## src/rtl/bus_arbiter_round_robin.sv

```systemverilog
// Round-robin arbiter for the shared snoopy bus. A requester keeps the bus until it drops its request.
// Latency: request sampled at edge k, grant visible after edge k. All outputs are registered.
// Backpressure: level request/grant only. At least one idle (grant==0) cycle separates two owners.
//
// Ports:
//   clock      - single clock, all state updates on posedge
//   reset      - asynchronous, active-low; clears all state and drops the grant immediately
//   request    - request[i]=1: device i wants / keeps the bus
//   grant      - one-hot or zero; grant[i]=1: device i owns the bus
//   ownerValid - 1 iff grant != 0
//   owner      - index of the current owner, 0 when ownerValid=0
//   preempted  - one-cycle pulse when a grant is revoked by the hold timeout
//
// Optional feature macro: BUS_ARBITER_TIMEOUT_EN
//   defined   - an owner holding the bus for MAX_HOLD_CYCLES cycles is preempted when another
//               device is waiting; with no other requester it keeps the bus.
//   undefined - no hold counter; ownership is unbounded and preempted is tied to 0.

module bus_arbiter_round_robin #(
    parameter  int NUMBER_OF_REQUESTERS = 4,
    parameter  int MAX_HOLD_CYCLES      = 64,
    localparam int OWNER_WIDTH          = $clog2(NUMBER_OF_REQUESTERS)
) (
    input  logic                            clock,
    input  logic                            reset,
    input  logic [NUMBER_OF_REQUESTERS-1:0] request,
    output logic [NUMBER_OF_REQUESTERS-1:0] grant,
    output logic                            ownerValid,
    output logic [OWNER_WIDTH-1:0]          owner,
    output logic                            preempted
);

    // Elaboration-time sanity checks on the configuration.
    if (NUMBER_OF_REQUESTERS < 2) begin : g_bad_requesters
        $error("bus_arbiter_round_robin: NUMBER_OF_REQUESTERS must be >= 2");
    end
    if (MAX_HOLD_CYCLES < 1) begin : g_bad_hold
        $error("bus_arbiter_round_robin: MAX_HOLD_CYCLES must be >= 1");
    end

    typedef enum logic {
        IDLE    = 1'b0,
        GRANTED = 1'b1
    } state_t;

    state_t                            state_q;
    logic [OWNER_WIDTH-1:0]            ptr_q;
    logic [NUMBER_OF_REQUESTERS-1:0]   grant_q;
    logic                              ownerValid_q;
    logic [OWNER_WIDTH-1:0]            owner_q;

    logic                              pick_vld_d;
    logic [OWNER_WIDTH-1:0]            pick_idx_d;
    logic [OWNER_WIDTH-1:0]            cand_d;
    logic [NUMBER_OF_REQUESTERS-1:0]   pick_grant_d;
    logic [OWNER_WIDTH-1:0]            rel_ptr_d;

    // First requester found starting at ptr_q and wrapping modulo N. The loop runs from the
    // farthest offset down so the nearest candidate is the one left standing.
    always_comb begin
        pick_vld_d = 1'b0;
        pick_idx_d = '0;
        cand_d     = '0;
        for (int off = NUMBER_OF_REQUESTERS - 1; off >= 0; off--) begin
            cand_d = OWNER_WIDTH'((int'(ptr_q) + off) % NUMBER_OF_REQUESTERS);
            if (request[cand_d]) begin
                pick_vld_d = 1'b1;
                pick_idx_d = cand_d;
            end
        end
    end

    assign pick_grant_d = {{(NUMBER_OF_REQUESTERS-1){1'b0}}, 1'b1} << pick_idx_d;

    // After a release the releasing device becomes lowest priority. Explicit wrap keeps this
    // correct for non-power-of-2 requester counts.
    assign rel_ptr_d = (owner_q == OWNER_WIDTH'(NUMBER_OF_REQUESTERS - 1))
                     ? '0 : owner_q + OWNER_WIDTH'(1);

`ifdef BUS_ARBITER_TIMEOUT_EN
    localparam int HOLD_WIDTH = (MAX_HOLD_CYCLES > 1) ? $clog2(MAX_HOLD_CYCLES) : 1;

    logic [HOLD_WIDTH-1:0] holdCount_q;
    logic                  preempted_q;
    logic                  hold_at_max_d;
    logic                  others_pending_d;

    assign hold_at_max_d    = (holdCount_q == HOLD_WIDTH'(MAX_HOLD_CYCLES - 1));
    assign others_pending_d = |(request & ~grant_q);
`endif

    always_ff @(posedge clock or negedge reset) begin
        if (!reset) begin
            state_q      <= IDLE;
            ptr_q        <= '0;
            grant_q      <= '0;
            ownerValid_q <= 1'b0;
            owner_q      <= '0;
`ifdef BUS_ARBITER_TIMEOUT_EN
            holdCount_q  <= '0;
            preempted_q  <= 1'b0;
`endif
        end else begin
`ifdef BUS_ARBITER_TIMEOUT_EN
            preempted_q <= 1'b0;
`endif
            case (state_q)
                IDLE: begin
                    if (pick_vld_d) begin
                        grant_q      <= pick_grant_d;
                        owner_q      <= pick_idx_d;
                        ownerValid_q <= 1'b1;
                        state_q      <= GRANTED;
`ifdef BUS_ARBITER_TIMEOUT_EN
                        holdCount_q  <= '0;
`endif
                    end
                end
                GRANTED: begin
                    // Release takes precedence; other requests wait for the following IDLE
                    // cycle, which also provides the bus turnaround gap.
                    if (!request[owner_q]) begin
                        grant_q      <= '0;
                        ownerValid_q <= 1'b0;
                        owner_q      <= '0;
                        ptr_q        <= rel_ptr_d;
                        state_q      <= IDLE;
                    end
`ifdef BUS_ARBITER_TIMEOUT_EN
                    else if (hold_at_max_d && others_pending_d) begin
                        grant_q      <= '0;
                        ownerValid_q <= 1'b0;
                        owner_q      <= '0;
                        ptr_q        <= rel_ptr_d;
                        preempted_q  <= 1'b1;
                        state_q      <= IDLE;
                    end else if (!hold_at_max_d) begin
                        // Saturates: a lone owner keeps the bus with the counter parked at max.
                        holdCount_q  <= holdCount_q + HOLD_WIDTH'(1);
                    end
`endif
                end
                default: begin
                    state_q <= IDLE;
                end
            endcase
        end
    end

    assign grant      = grant_q;
    assign ownerValid = ownerValid_q;
    assign owner      = owner_q;
`ifdef BUS_ARBITER_TIMEOUT_EN
    assign preempted  = preempted_q;
`else
    assign preempted  = 1'b0;
`endif

endmodule

```

## config.mk

```make
export PLATFORM = ihp-sg13g2
export DESIGN_NAME = bus_arbiter_round_robin
export DESIGN_NICKNAME = d
export VERILOG_FILES = /design/src/rtl/bus_arbiter_round_robin.sv
export SDC_FILE = /design/constraint.sdc
export NUM_CORES = 1
export LEC_CHECK = 0
export CAP_MARGIN = 20
export CORE_AREA = 20 20 83 86
export DETAILED_ROUTE_END_ITERATION = 8
export DIE_AREA = 0 0 103 106
export DONT_BUFFER_PORTS = 1
export PLACE_DENSITY_LB_ADDON = 0.2
export SKIP_CTS_REPAIR_TIMING = 1
export SYNTH_ARGS = -nofsm -noshare
export SYNTH_HDL_FRONTEND = slang
export SYNTH_SLANG_ARGS = --single-unit
```

## constraint.sdc

```tcl
create_clock -name clock -period 3.2 [get_ports clock]
set_clock_uncertainty 0.1 [all_clocks]
set_input_delay 0.16 -clock clock [delete_from_list [all_inputs] [get_ports clock]]
set_output_delay 0.16 -clock clock [all_outputs]
set_load 0.01 [all_outputs]
```

==> results.cfg, run 1 <==
[status]
status = finished, violations left
violations = max-fanout violations

[timing]
hold_viol = 0
period_needed_ns = 1.217
report.final.slew_viol_count = 0
rsz0062_at_grt = false
tightest_slew_ns = 0.2841
fin_crit_sh_pct = 38.02
max-slew-margin-rel_pct = 88.67
fmax_mhz = 822.0
fanout_violations = 1
setup_viol = 0
tns_ns = 0
fin_ws_ns = 1.983

[floorplanning]
n_tap_cell = 0
die_x_um = 103
die_area_mm2 = 0.01092
row_count = 16
start_util_pct = 27.88
dieHeight_um = 106
ios = 14
core_area_mm2 = 0.003774

[hold_path]
hold_path_depth = 2
hold_end = state_q$_DFF_PN0_
hp-class = input port to flip-flop
hp-start = request[3]

[critical_path]
crit_chain = mux2_1 -> a21o_1 -> nor2_2 -> mux2_1
cpMostUsedCell = mux2_1
arrival_ns = 1.17
cp-end-kind = flip-flop
cp_max_fo = 7
worstRegToRegCells = 4
reg2reg_from = owner[0]$_DFFE_PN0P_
worst-path-buf-inv = 0
slowest_stage = dfrbpq_1
crit_family = multiplexers
start_kind = flip-flop
critPathRequiredTime_ns = 3.15
max_stage_delay_ns = 0.29
rrSetupSlack_ns = 1.98
crit_type = flip-flop to flip-flop
reg2reg_to = ptr_q[1]$_DFFE_PN0P_

[layout]
synthToLayoutAreaGrowth_pct = 2.069
final_cell_mix = o21ai_1 (14), dfrbpq_1 (10), inv_1 (7)
fill_cells = 266
mostFrequentLayoutCell = o21ai_1
regArea_um2 = 489.9
nets = 78
multi_input_area_um2 = 488.1
drive_gt1_share_pct = 8.571
diodes = 0

[route]
viasPerCell = 6.543
top_layer = Metal4
vias = 458
routed_wl_um = 1917
wirelength_metal2_um = 915
wl_metal4_um = 13
drc = 0
first_pass_iters = 3
ant_nets = 0
wl_metal3_um = 988
drt_iter0_markers = 35
wire_per_inst_um = 27.39

[placed_design]
pre_cts_ws_ns = 1.995
hpwl_um = 1525
place.gp.congestion = 0.4932
numPortBuffers = 0

[power_and_ir_drop]
power_frac_comb_pct = 29.7
powerDensity_mw_per_mm2 = 443.0
switchingPower_w = 0.0001451
p_leak_nw = 170.2
p_sw_share_pct = 30.48
p_clk_share_pct = 9.0
p_int_w = 0.0003307
peakVddDrop_mv = 0.9188
seqPwrFrac_pct = 61.2

[global_route]
grt_pass1_vias = 490
antenna_found_initial = 0
overflow = 0
grt_pass1_wl_um = 3002
grt_max_degree = 11
grtUsageTotal_pct = 2.649

[clocking]
cts_tree = built
path_clk_slew_ns = 0.05
worstSkewPairLatency_ns = 0.16
clock-sinks = 10
cts_buffer_depth = 2
htree_levels = 1
root_buffer = buf_2
cts_buffers = 3

[synth]
synth_nets = 74
yosysSeqAreaShare_pct = 46.55
synth_top_area_share_pct = 46.55
syn_inst = 68
synth_area_mm2 = 0.001052
yosysUniqueCellTypes = 25
syn_area_per_cell_um2 = 15.48
yosys-top-cells-area = dfrbpq_1 (47%), o21ai_1 (12%), mux2_1 (5.2%)
yosys_register_bits = 10
yosysTopAreaCell = dfrbpq_1
synth_warnings = 1

[run]
maxCapViolCount = 0
[kinds of logic after synthesis]
kind of cell    synth area share (%)
other cells                   0.6897
xor+xnor                       1.379
simple gates                   17.07
flops                          46.55
buf+inv                        6.379
mux                            5.172
compound gates                 22.76
[power by group through the flow]
stage / clock network, W / logic [W] / registers, W
after floorplan: 0 / 0.000123 / 0.000283
after global placement: 0 / 0.000140 / 0.000297
after detailed placement: 0 / 0.000138 / 0.000298
after CTS: 0.0000453 / 0.000138 / 0.000295
after global routing: 0.0000492 / 0.000157 / 0.000301
final: 0.0000430 / 0.000141 / 0.000291
[registers in the layout, summed over array words and instances, names as in the netlist]
name and cells:
ownerValid 1, owner 2, ptr_q 2, state_q 1
grant 4
[cell type report]
class                      count  share of cell area, %
sequential                    10                  45.61
multi-input combinational     47                  45.44
inverter                       8                  4.223
clock buffer                   3                  2.534
timing repair buffer           1                  1.520
tie                            1                 0.6757
[metrics by stage]
step,cells,util [%],hold slack [ns],cell area (um2),power (W)
6_report,70,28.46,0.07175,1074,0.0004759
5_1_grt,70,28.46,0.06408,1074,0.0005073
4_1_cts,69,28.03,-0.008488,1058,0.0004786
3_5_place_dp,66,27.31,0.1627,1031,0.0004358
3_3_place_gp,66,27.31,0.1626,1031,0.0004366
2_1_floorplan,68,-,0.1570,1052,0.0004068
[worst register-to-register path: stages (launching register included)]
cell and delay [ns]:
dfrbpq_1 0.29, mux2_1 0.20, a21o_1 0.20, nor2_2 0.14
mux2_1 0.18
[worst max path at each step]
stage / depth (start not counted) / endpoint / startpoint
after global placement: 4 / ptr_q[1]$_DFFE_PN0P_ / owner[0]$_DFFE_PN0P_
after global routing: 4 / ptr_q[0]$_DFFE_PN0P_ / owner[0]$_DFFE_PN0P_
final: 4 / ptr_q[1]$_DFFE_PN0P_ / owner[0]$_DFFE_PN0P_
after floorplan: 5 / ptr_q[1]$_DFFE_PN0P_ / owner[0]$_DFFE_PN0P_
after detailed placement: 4 / ptr_q[0]$_DFFE_PN0P_ / owner[0]$_DFFE_PN0P_
after CTS: 4 / ptr_q[1]$_DFFE_PN0P_ / owner[0]$_DFFE_PN0P_
[synth_stat cells, drive strengths merged]
| cell type | count |
|---|---|
| nand2 | 3 |
| and2 | 1 |
| a21oi | 6 |
| nor2b | 2 |
| a221oi | 1 |
| nand4 | 1 |
| or4 | 1 |
| nand2b | 2 |
| mux2 | 3 |
| tielo | 1 |
| a21o | 3 |
| and3 | 1 |
| inv | 8 |
| nand3 | 2 |
| dfrbpq | 10 |
| o21ai | 14 |
| nor4 | 1 |
| buf | 2 |
| nand3b | 1 |
| xor2 | 1 |
| nor2 | 4 |
[routing by layer]
layer   up-vias  global-route usage [%]
Metal5        -                       0
Metal4        0                       0
Metal1      247                       -
Metal3        6                   4.773
Metal2      205                   5.977
Power figures use the tool's default switching activity.
==> run 2: changes to the inputs <==
==> constraint.sdc (replaced) <==
create_clock -name clock -period 0.98 [get_ports clock]
set_clock_uncertainty 0.1 [all_clocks]
set_input_delay 0.049 -clock clock [delete_from_list [all_inputs] [get_ports clock]]
set_output_delay 0.049 -clock clock [all_outputs]
set_load 0.01 [all_outputs]
==> run 2 against run 1 <==
The run ends with max-fanout violations, negative setup slack unresolved. First-iteration DRC count rose by 66%. Worst setup slack lost 2.0 ns. Non-clock buffer count increased by 17. Combinational power increased to 4.6 times the previous value. Clock power rose to 3.7 times the previous value. Total power rose to 3.6 times the previous value. Cell area rose by 16%. Final cell count up 26%. Critical endpoint is now grant[2]$_DFFE_PN0P_. Highest routed layer unchanged.
==> results.cfg, run 2 (synthesized netlist as in run 1, its figures left out) <==
[power_and_ir_drop]
powerDensity_mw_per_mm2 = 1390
p_clk_share_pct = 9.3
p_int_w = 0.001206
switchingPower_w = 0.0005213
power_frac_comb_pct = 37.2
p_sw_share_pct = 30.17
seqPwrFrac_pct = 53.4
p_leak_nw = 161.6
peakVddDrop_mv = 4.303

[critical_path]
crit_type = flip-flop to flip-flop
reg2reg_from = ptr_q[1]$_DFFE_PN0P_
arrival_ns = 0.96
cp_max_fo = 5
reg2reg_to = grant[2]$_DFFE_PN0P_
crit_end = grant[2]$_DFFE_PN0P_
critPathRequiredTime_ns = 0.93
start_kind = flip-flop
crit_start = ptr_q[1]$_DFFE_PN0P_
worstRegToRegCells = 6
cp-end-kind = flip-flop
rrSetupSlack_ns = -0.03

[route]
wirelength_metal2_um = 1230
wire_per_inst_um = 24.53
drt_iter0_markers = 58
top_layer = Metal4
wl_metal3_um = 844
viasPerCell = 5.989
drc = 0
ant_nets = 0
routed_wl_um = 2159
wl_metal4_um = 84
vias = 527
first_pass_iters = 4

[timing]
fmax_mhz = 989.0
fanout_violations = 1
hold_viol = 0
tightest_slew_ns = 0.2912
setup_viol = 4
period_needed_ns = 1.011
report.final.slew_viol_count = 0
timing.hold.ws_ns = 0.009831
fin_crit_sh_pct = 103.2
rsz0062_at_grt = true
max-slew-margin-rel_pct = 88.39
fin_ws_ns = -0.03108

[status]
violations = max-fanout violations, negative setup slack
status = finished, violations left

[floorplanning]
row_count = 16
ios = 14
dieHeight_um = 106
start_util_pct = 27.88
die_x_um = 103
n_tap_cell = 0
die_area_mm2 = 0.01092
core_area_mm2 = 0.003774

[placed_design]
hpwl_um = 1722
numPortBuffers = 0
place.gp.congestion = 0.4678

[layout]
mostFrequentLayoutCell = o21ai_1
fill_cells = 260
finish.utilization_pct = 32.93
final_cell_mix = o21ai_1 (14), buf_1 (10), buf_2 (9)
diodes = 0
drive_gt1_share_pct = 18.18
synthToLayoutAreaGrowth_pct = 18.10
largest_reg_flops = 4
nets = 95

[clocking]
root_buffer = buf_2
htree_levels = 1
clock-sinks = 10
cts_buffer_depth = 2
worstSkewPairLatency_ns = 0.16
cts_buffers = 3
path_clk_slew_ns = 0.06
cts_tree = built

[global_route]
grt_pass1_wl_um = 3643
grtUsageTotal_pct = 3.102
grt_pass1_vias = 547
antenna_found_initial = 0
overflow = 0
grt_max_degree = 11

[hold_path]
hp-class = input port to flip-flop

[run]
maxCapViolCount = 0
run 2: cell types whose count changed in the layout (fill, tap and decap cells not counted):
cell / change
dfrbpq_2: +2
dlygate4sd3_1: +2
nor2_1: -1
buf_1: +10
dfrbpq_1: -2
nor2_2: +1
buf_2: +6
inv_2: +1
inv_1: -1
run 2: power by group through the flow:
stage / Combinational, W / Clock [W] / Sequential, W
2_1_floorplan: 0.000403 / 0 / 0.000928
3_3_place_gp: 0.000609 / 0 / 0.000935
3_5_place_dp: 0.000603 / 0 / 0.000937
4_1_cts: 0.000610 / 0.000169 / 0.000925
5_1_grt: 0.000735 / 0.000186 / 0.000950
6_report: 0.000643 / 0.000161 / 0.000923
run 2: final cells by class:
class                      count  area, um2  area share (%)
clock buffer                   4      34.47           2.774
inverter                       8      47.17           3.796
multi-input combinational     47      491.7           39.56
sequential                    10      493.5           39.71
tie                            1      7.258          0.5839
timing repair buffer          18      168.7           13.58
run 2: through the flow:
stage / std cells / TNS (ns) / setup WS [ns] / total power, W / cell area (um2)
finish: 88 / -0.06516 / -0.03108 / 0.001728 / 1243
global route: 88 / -0.7017 / -0.1052 / 0.001871 / 1243
global placement: 80 / -0.1439 / -0.04440 / 0.001544 / 1138
floorplan: 68 / -0.1443 / -0.07226 / 0.001331 / 1054
detailed placement: 80 / -0.1490 / -0.03688 / 0.001540 / 1138
CTS: 84 / -0.2911 / -0.08117 / 0.001704 / 1172
run 2: per-layer routing:
layer	GRT usage, %	vias to the layer above
Metal2	8.920	233
Metal3	4.213	11
Metal1	-	283
Metal4	0	0
Metal5	0	-
run 2: critical path, cell delays in order (launching register included):
cell and delay, ns:
dfrbpq_2 0.22, buf_2 0.09, nor2b_1 0.07, o21ai_1 0.10
buf_1 0.10, and3_1 0.14, o21ai_1 0.07
run 2: worst min-delay path by stage:
| stage | slack [ns] | start | cells past startpoint | endpoint |
|---|---|---|---|---|
| 2_1_floorplan | 0.05 | reset | 0 | grant[0]$_DFFE_PN0P_ |
| 3_3_place_gp | 0.05 | reset | 0 | grant[0]$_DFFE_PN0P_ |
| 3_5_place_dp | 0.05 | reset | 0 | grant[0]$_DFFE_PN0P_ |
| 4_1_cts | -0.12 | reset | 0 | grant[0]$_DFFE_PN0P_ |
| 5_1_grt | 0.03 | request[1] | 3 | owner[0]$_DFFE_PN0P_ |
| 6_report | 0.01 | request[1] | 3 | owner[0]$_DFFE_PN0P_ |
==> run 3: changes to the inputs <==
--- a/config.mk
+++ b/config.mk
@@ -5,6 +5,7 @@
 export SDC_FILE = /design/constraint.sdc
 export NUM_CORES = 1
 export LEC_CHECK = 0
+export ABC_AREA = 1
 export CAP_MARGIN = 20
 export CORE_AREA = 20 20 83 86
 export DETAILED_ROUTE_END_ITERATION = 8
==> run 3 against run 2 <==
The run still ends with max-fanout violations, negative setup slack unresolved. Flip-flop and latch count stayed put. Register-to-register slack worse by 0.14 ns. Sequential power increased by 2.4%. Fmax decreased by 12%. Combinational power up 96%. Critical endpoint is now owner[0]$_DFFE_PN0P_. Largest power group is now combinational cells. Highest routed layer unchanged.
==> results.cfg, run 3 <==
[status]
status = finished, violations left
violations = max-fanout violations, negative setup slack

[clocking]
root_buffer = buf_2
clock-sinks = 10
cts_tree = built
path_clk_slew_ns = 0.07
htree_levels = 1
worstSkewPairLatency_ns = 0.17
cts_buffer_depth = 2
cts_buffers = 3

[layout]
final_cell_mix = buf_1 (23), nand2_1 (17), nand2_2 (15)
synthToLayoutAreaGrowth_pct = 19.79
drive_gt1_share_pct = 33.33
largest_reg_flops = 4
nets = 121
stdcell_area_mm2 = 0.001471
diodes = 0
fill_cells = 253
mostFrequentLayoutCell = buf_1
finish.utilization_pct = 38.99

[power_and_ir_drop]
peakVddDrop_mv = 33.88
p_clk_share_pct = 7.3
switchingPower_w = 0.0009242
seqPwrFrac_pct = 39.8
p_sw_share_pct = 38.94
p_leak_nw = 148.8
powerDensity_mw_per_mm2 = 1613
p_int_w = 0.001449
power_frac_comb_pct = 52.9

[placed_design]
dpl_cell_area_mm2 = 0.001312
hpwl_um = 1866
numPortBuffers = 0
place.gp.congestion = 0.4782
pre_cts_ws_ns = -0.1724

[timing]
hold_viol = 0
fin_ws_ns = -0.1700
fmax_mhz = 869.6
timing.hold.ws_ns = 0.1523
fanout_violations = 1
report.final.slew_viol_count = 0
setup_viol = 9
max-slew-margin-rel_pct = 88.08
rsz0062_at_grt = true
period_needed_ns = 1.150
fin_crit_sh_pct = 117.3
tightest_slew_ns = 0.2988

[synth]
synth_common_cells = nand2_1 (26), dfrbpq_1 (10), o21ai_1 (7), nand2_2 (6), nor2_2 (6)
synth_area_mm2 = 0.001228
synth_nets = 94
synth_compound_area_share_pct = 11.37
muxShareOfSynthArea_pct = 0
synth_flop_cell = dfrbpq_1
synth_comb_area_leader = simple AND/OR/NAND/NOR gates
syn_inst = 88
synth_warnings = 1
yosys-top-cells-area = dfrbpq_1 (40%), nand2_1 (15%), nand2_2 (5.3%)
yosysSeqAreaShare_pct = 39.88
yosysTopAreaCell = dfrbpq_1
syn_area_per_cell_um2 = 13.96
yosysUniqueCellTypes = 22
synth_top_area_share_pct = 39.88
synth-simple-area-share_pct = 35.16
synth.most_common_cell = nand2_1
yosys_register_bits = 10
synthXorXnorAreaFrac_pct = 3.545

[route]
viasPerCell = 5.281
wire_per_inst_um = 20.75
drt_iter0_markers = 24
vias = 602
first_pass_iters = 3
routed_wl_um = 2365
ant_nets = 0
drc = 0

[critical_path]
cp-end-kind = flip-flop
start_kind = flip-flop
reg2reg_from = ptr_q[0]$_DFFE_PN0P_
cp_max_fo = 8
crit_type = flip-flop to flip-flop
rrSetupSlack_ns = -0.17
critPathRequiredTime_ns = 0.93
worstRegToRegCells = 10
arrival_ns = 1.10
reg2reg_to = owner[0]$_DFFE_PN0P_

[floorplanning]
dieHeight_um = 106
n_tap_cell = 0
die_area_mm2 = 0.01092
start_util_pct = 32.55
die_x_um = 103
row_count = 16
ios = 14
core_area_mm2 = 0.003774

[global_route]
overflow = 0
grt_max_degree = 11
grtUsageTotal_pct = 3.410
antenna_found_initial = 0
grt_pass1_wl_um = 3952
grt_pass1_vias = 643

[hold_path]
hp-start = request[0]
hold_end = grant[2]$_DFFE_PN0P_
hold_path_depth = 6
hp-class = input port to flip-flop

[run]
maxCapViolCount = 0
## run 3: cell types whose count changed in the layout (fill, tap and decap cells not counted), moves of 3 or more
cell     change
o21ai_1      -7
nand2_1     +14
a21oi_1      -4
nor2_2       +5
mux2_1       -3
buf_1       +13
buf_2        -6
nand2_2     +15
## run 3: cell type report
type,instances,area (um2),share of cell area (%)
flip-flops and latches,10,493.5,33.54
tie cells,1,7.258,0.4932
clock buffers,4,34.47,2.343
repair buffers,24,199.6,13.56
inverters,8,63.50,4.316
multi-input cells,67,673.1,45.75
## run 3: power by group through the flow
stage,combinational (W),clock [W],sequential [W]
global route,0.00142,0.000200,0.000970
global placement,0.00103,0,0.000954
detailed placement,0.00103,0,0.000958
CTS,0.00103,0.000180,0.000946
finish,0.00126,0.000173,0.000945
floorplan,0.000820,0,0.000911
## run 3: per-stage QoR
stage	power [W]	setup TNS, ns	instances
2_1_floorplan	0.001730	-0.2710	88
3_3_place_gp	0.001984	-1.320	104
3_5_place_dp	0.001986	-1.263	104
4_1_cts	0.002159	-1.541	108
5_1_grt	0.002591	-2.094	114
6_report	0.002374	-1.233	114
## run 3: kinds of logic after synthesis
| group | after synthesis |
|---|---|
| AND/OR/NAND/NOR | 50 |
| AO/OA/AOI/OAI | 14 |
| flip-flops | 10 |
| buffers and inverters | 10 |
| XOR/XNOR | 3 |
| other | 1 |
## run 3: critical path, cell delays in order, from the launching register on
cell	delay [ns]
dfrbpq_2	0.29
inv_8	0.05
nor2_2	0.07
nor2_2	0.05
nor2_2	0.07
a21o_2	0.13
inv_4	0.03
nor2_2	0.06
buf_8	0.09
inv_2	0.02
o21ai_1	0.07
## run 3: worst max path at each step
stage	startpoint	to	slack [ns]	depth (start not counted)
3_5_place_dp	ptr_q[0]$_DFFE_PN0P_	ownerValid$_DFFE_PN0P_	-0.17	8
2_1_floorplan	ptr_q[0]$_DFFE_PN0P_	ownerValid$_DFFE_PN0P_	-0.05	9
6_report	ptr_q[0]$_DFFE_PN0P_	owner[0]$_DFFE_PN0P_	-0.17	10
5_1_grt	ptr_q[0]$_DFFE_PN0P_	owner[0]$_DFFE_PN0P_	-0.26	10
3_3_place_gp	ptr_q[0]$_DFFE_PN0P_	ownerValid$_DFFE_PN0P_	-0.19	8
4_1_cts	ptr_q[0]$_DFFE_PN0P_	ownerValid$_DFFE_PN0P_	-0.20	8
## run 3: layer usage
metal	vias up	wire length [um]	track usage, %
Metal1	335	-	-
Metal2	263	1374	9.517
Metal3	4	978	4.839
Metal4	0	12	0
Metal5	-	0	0
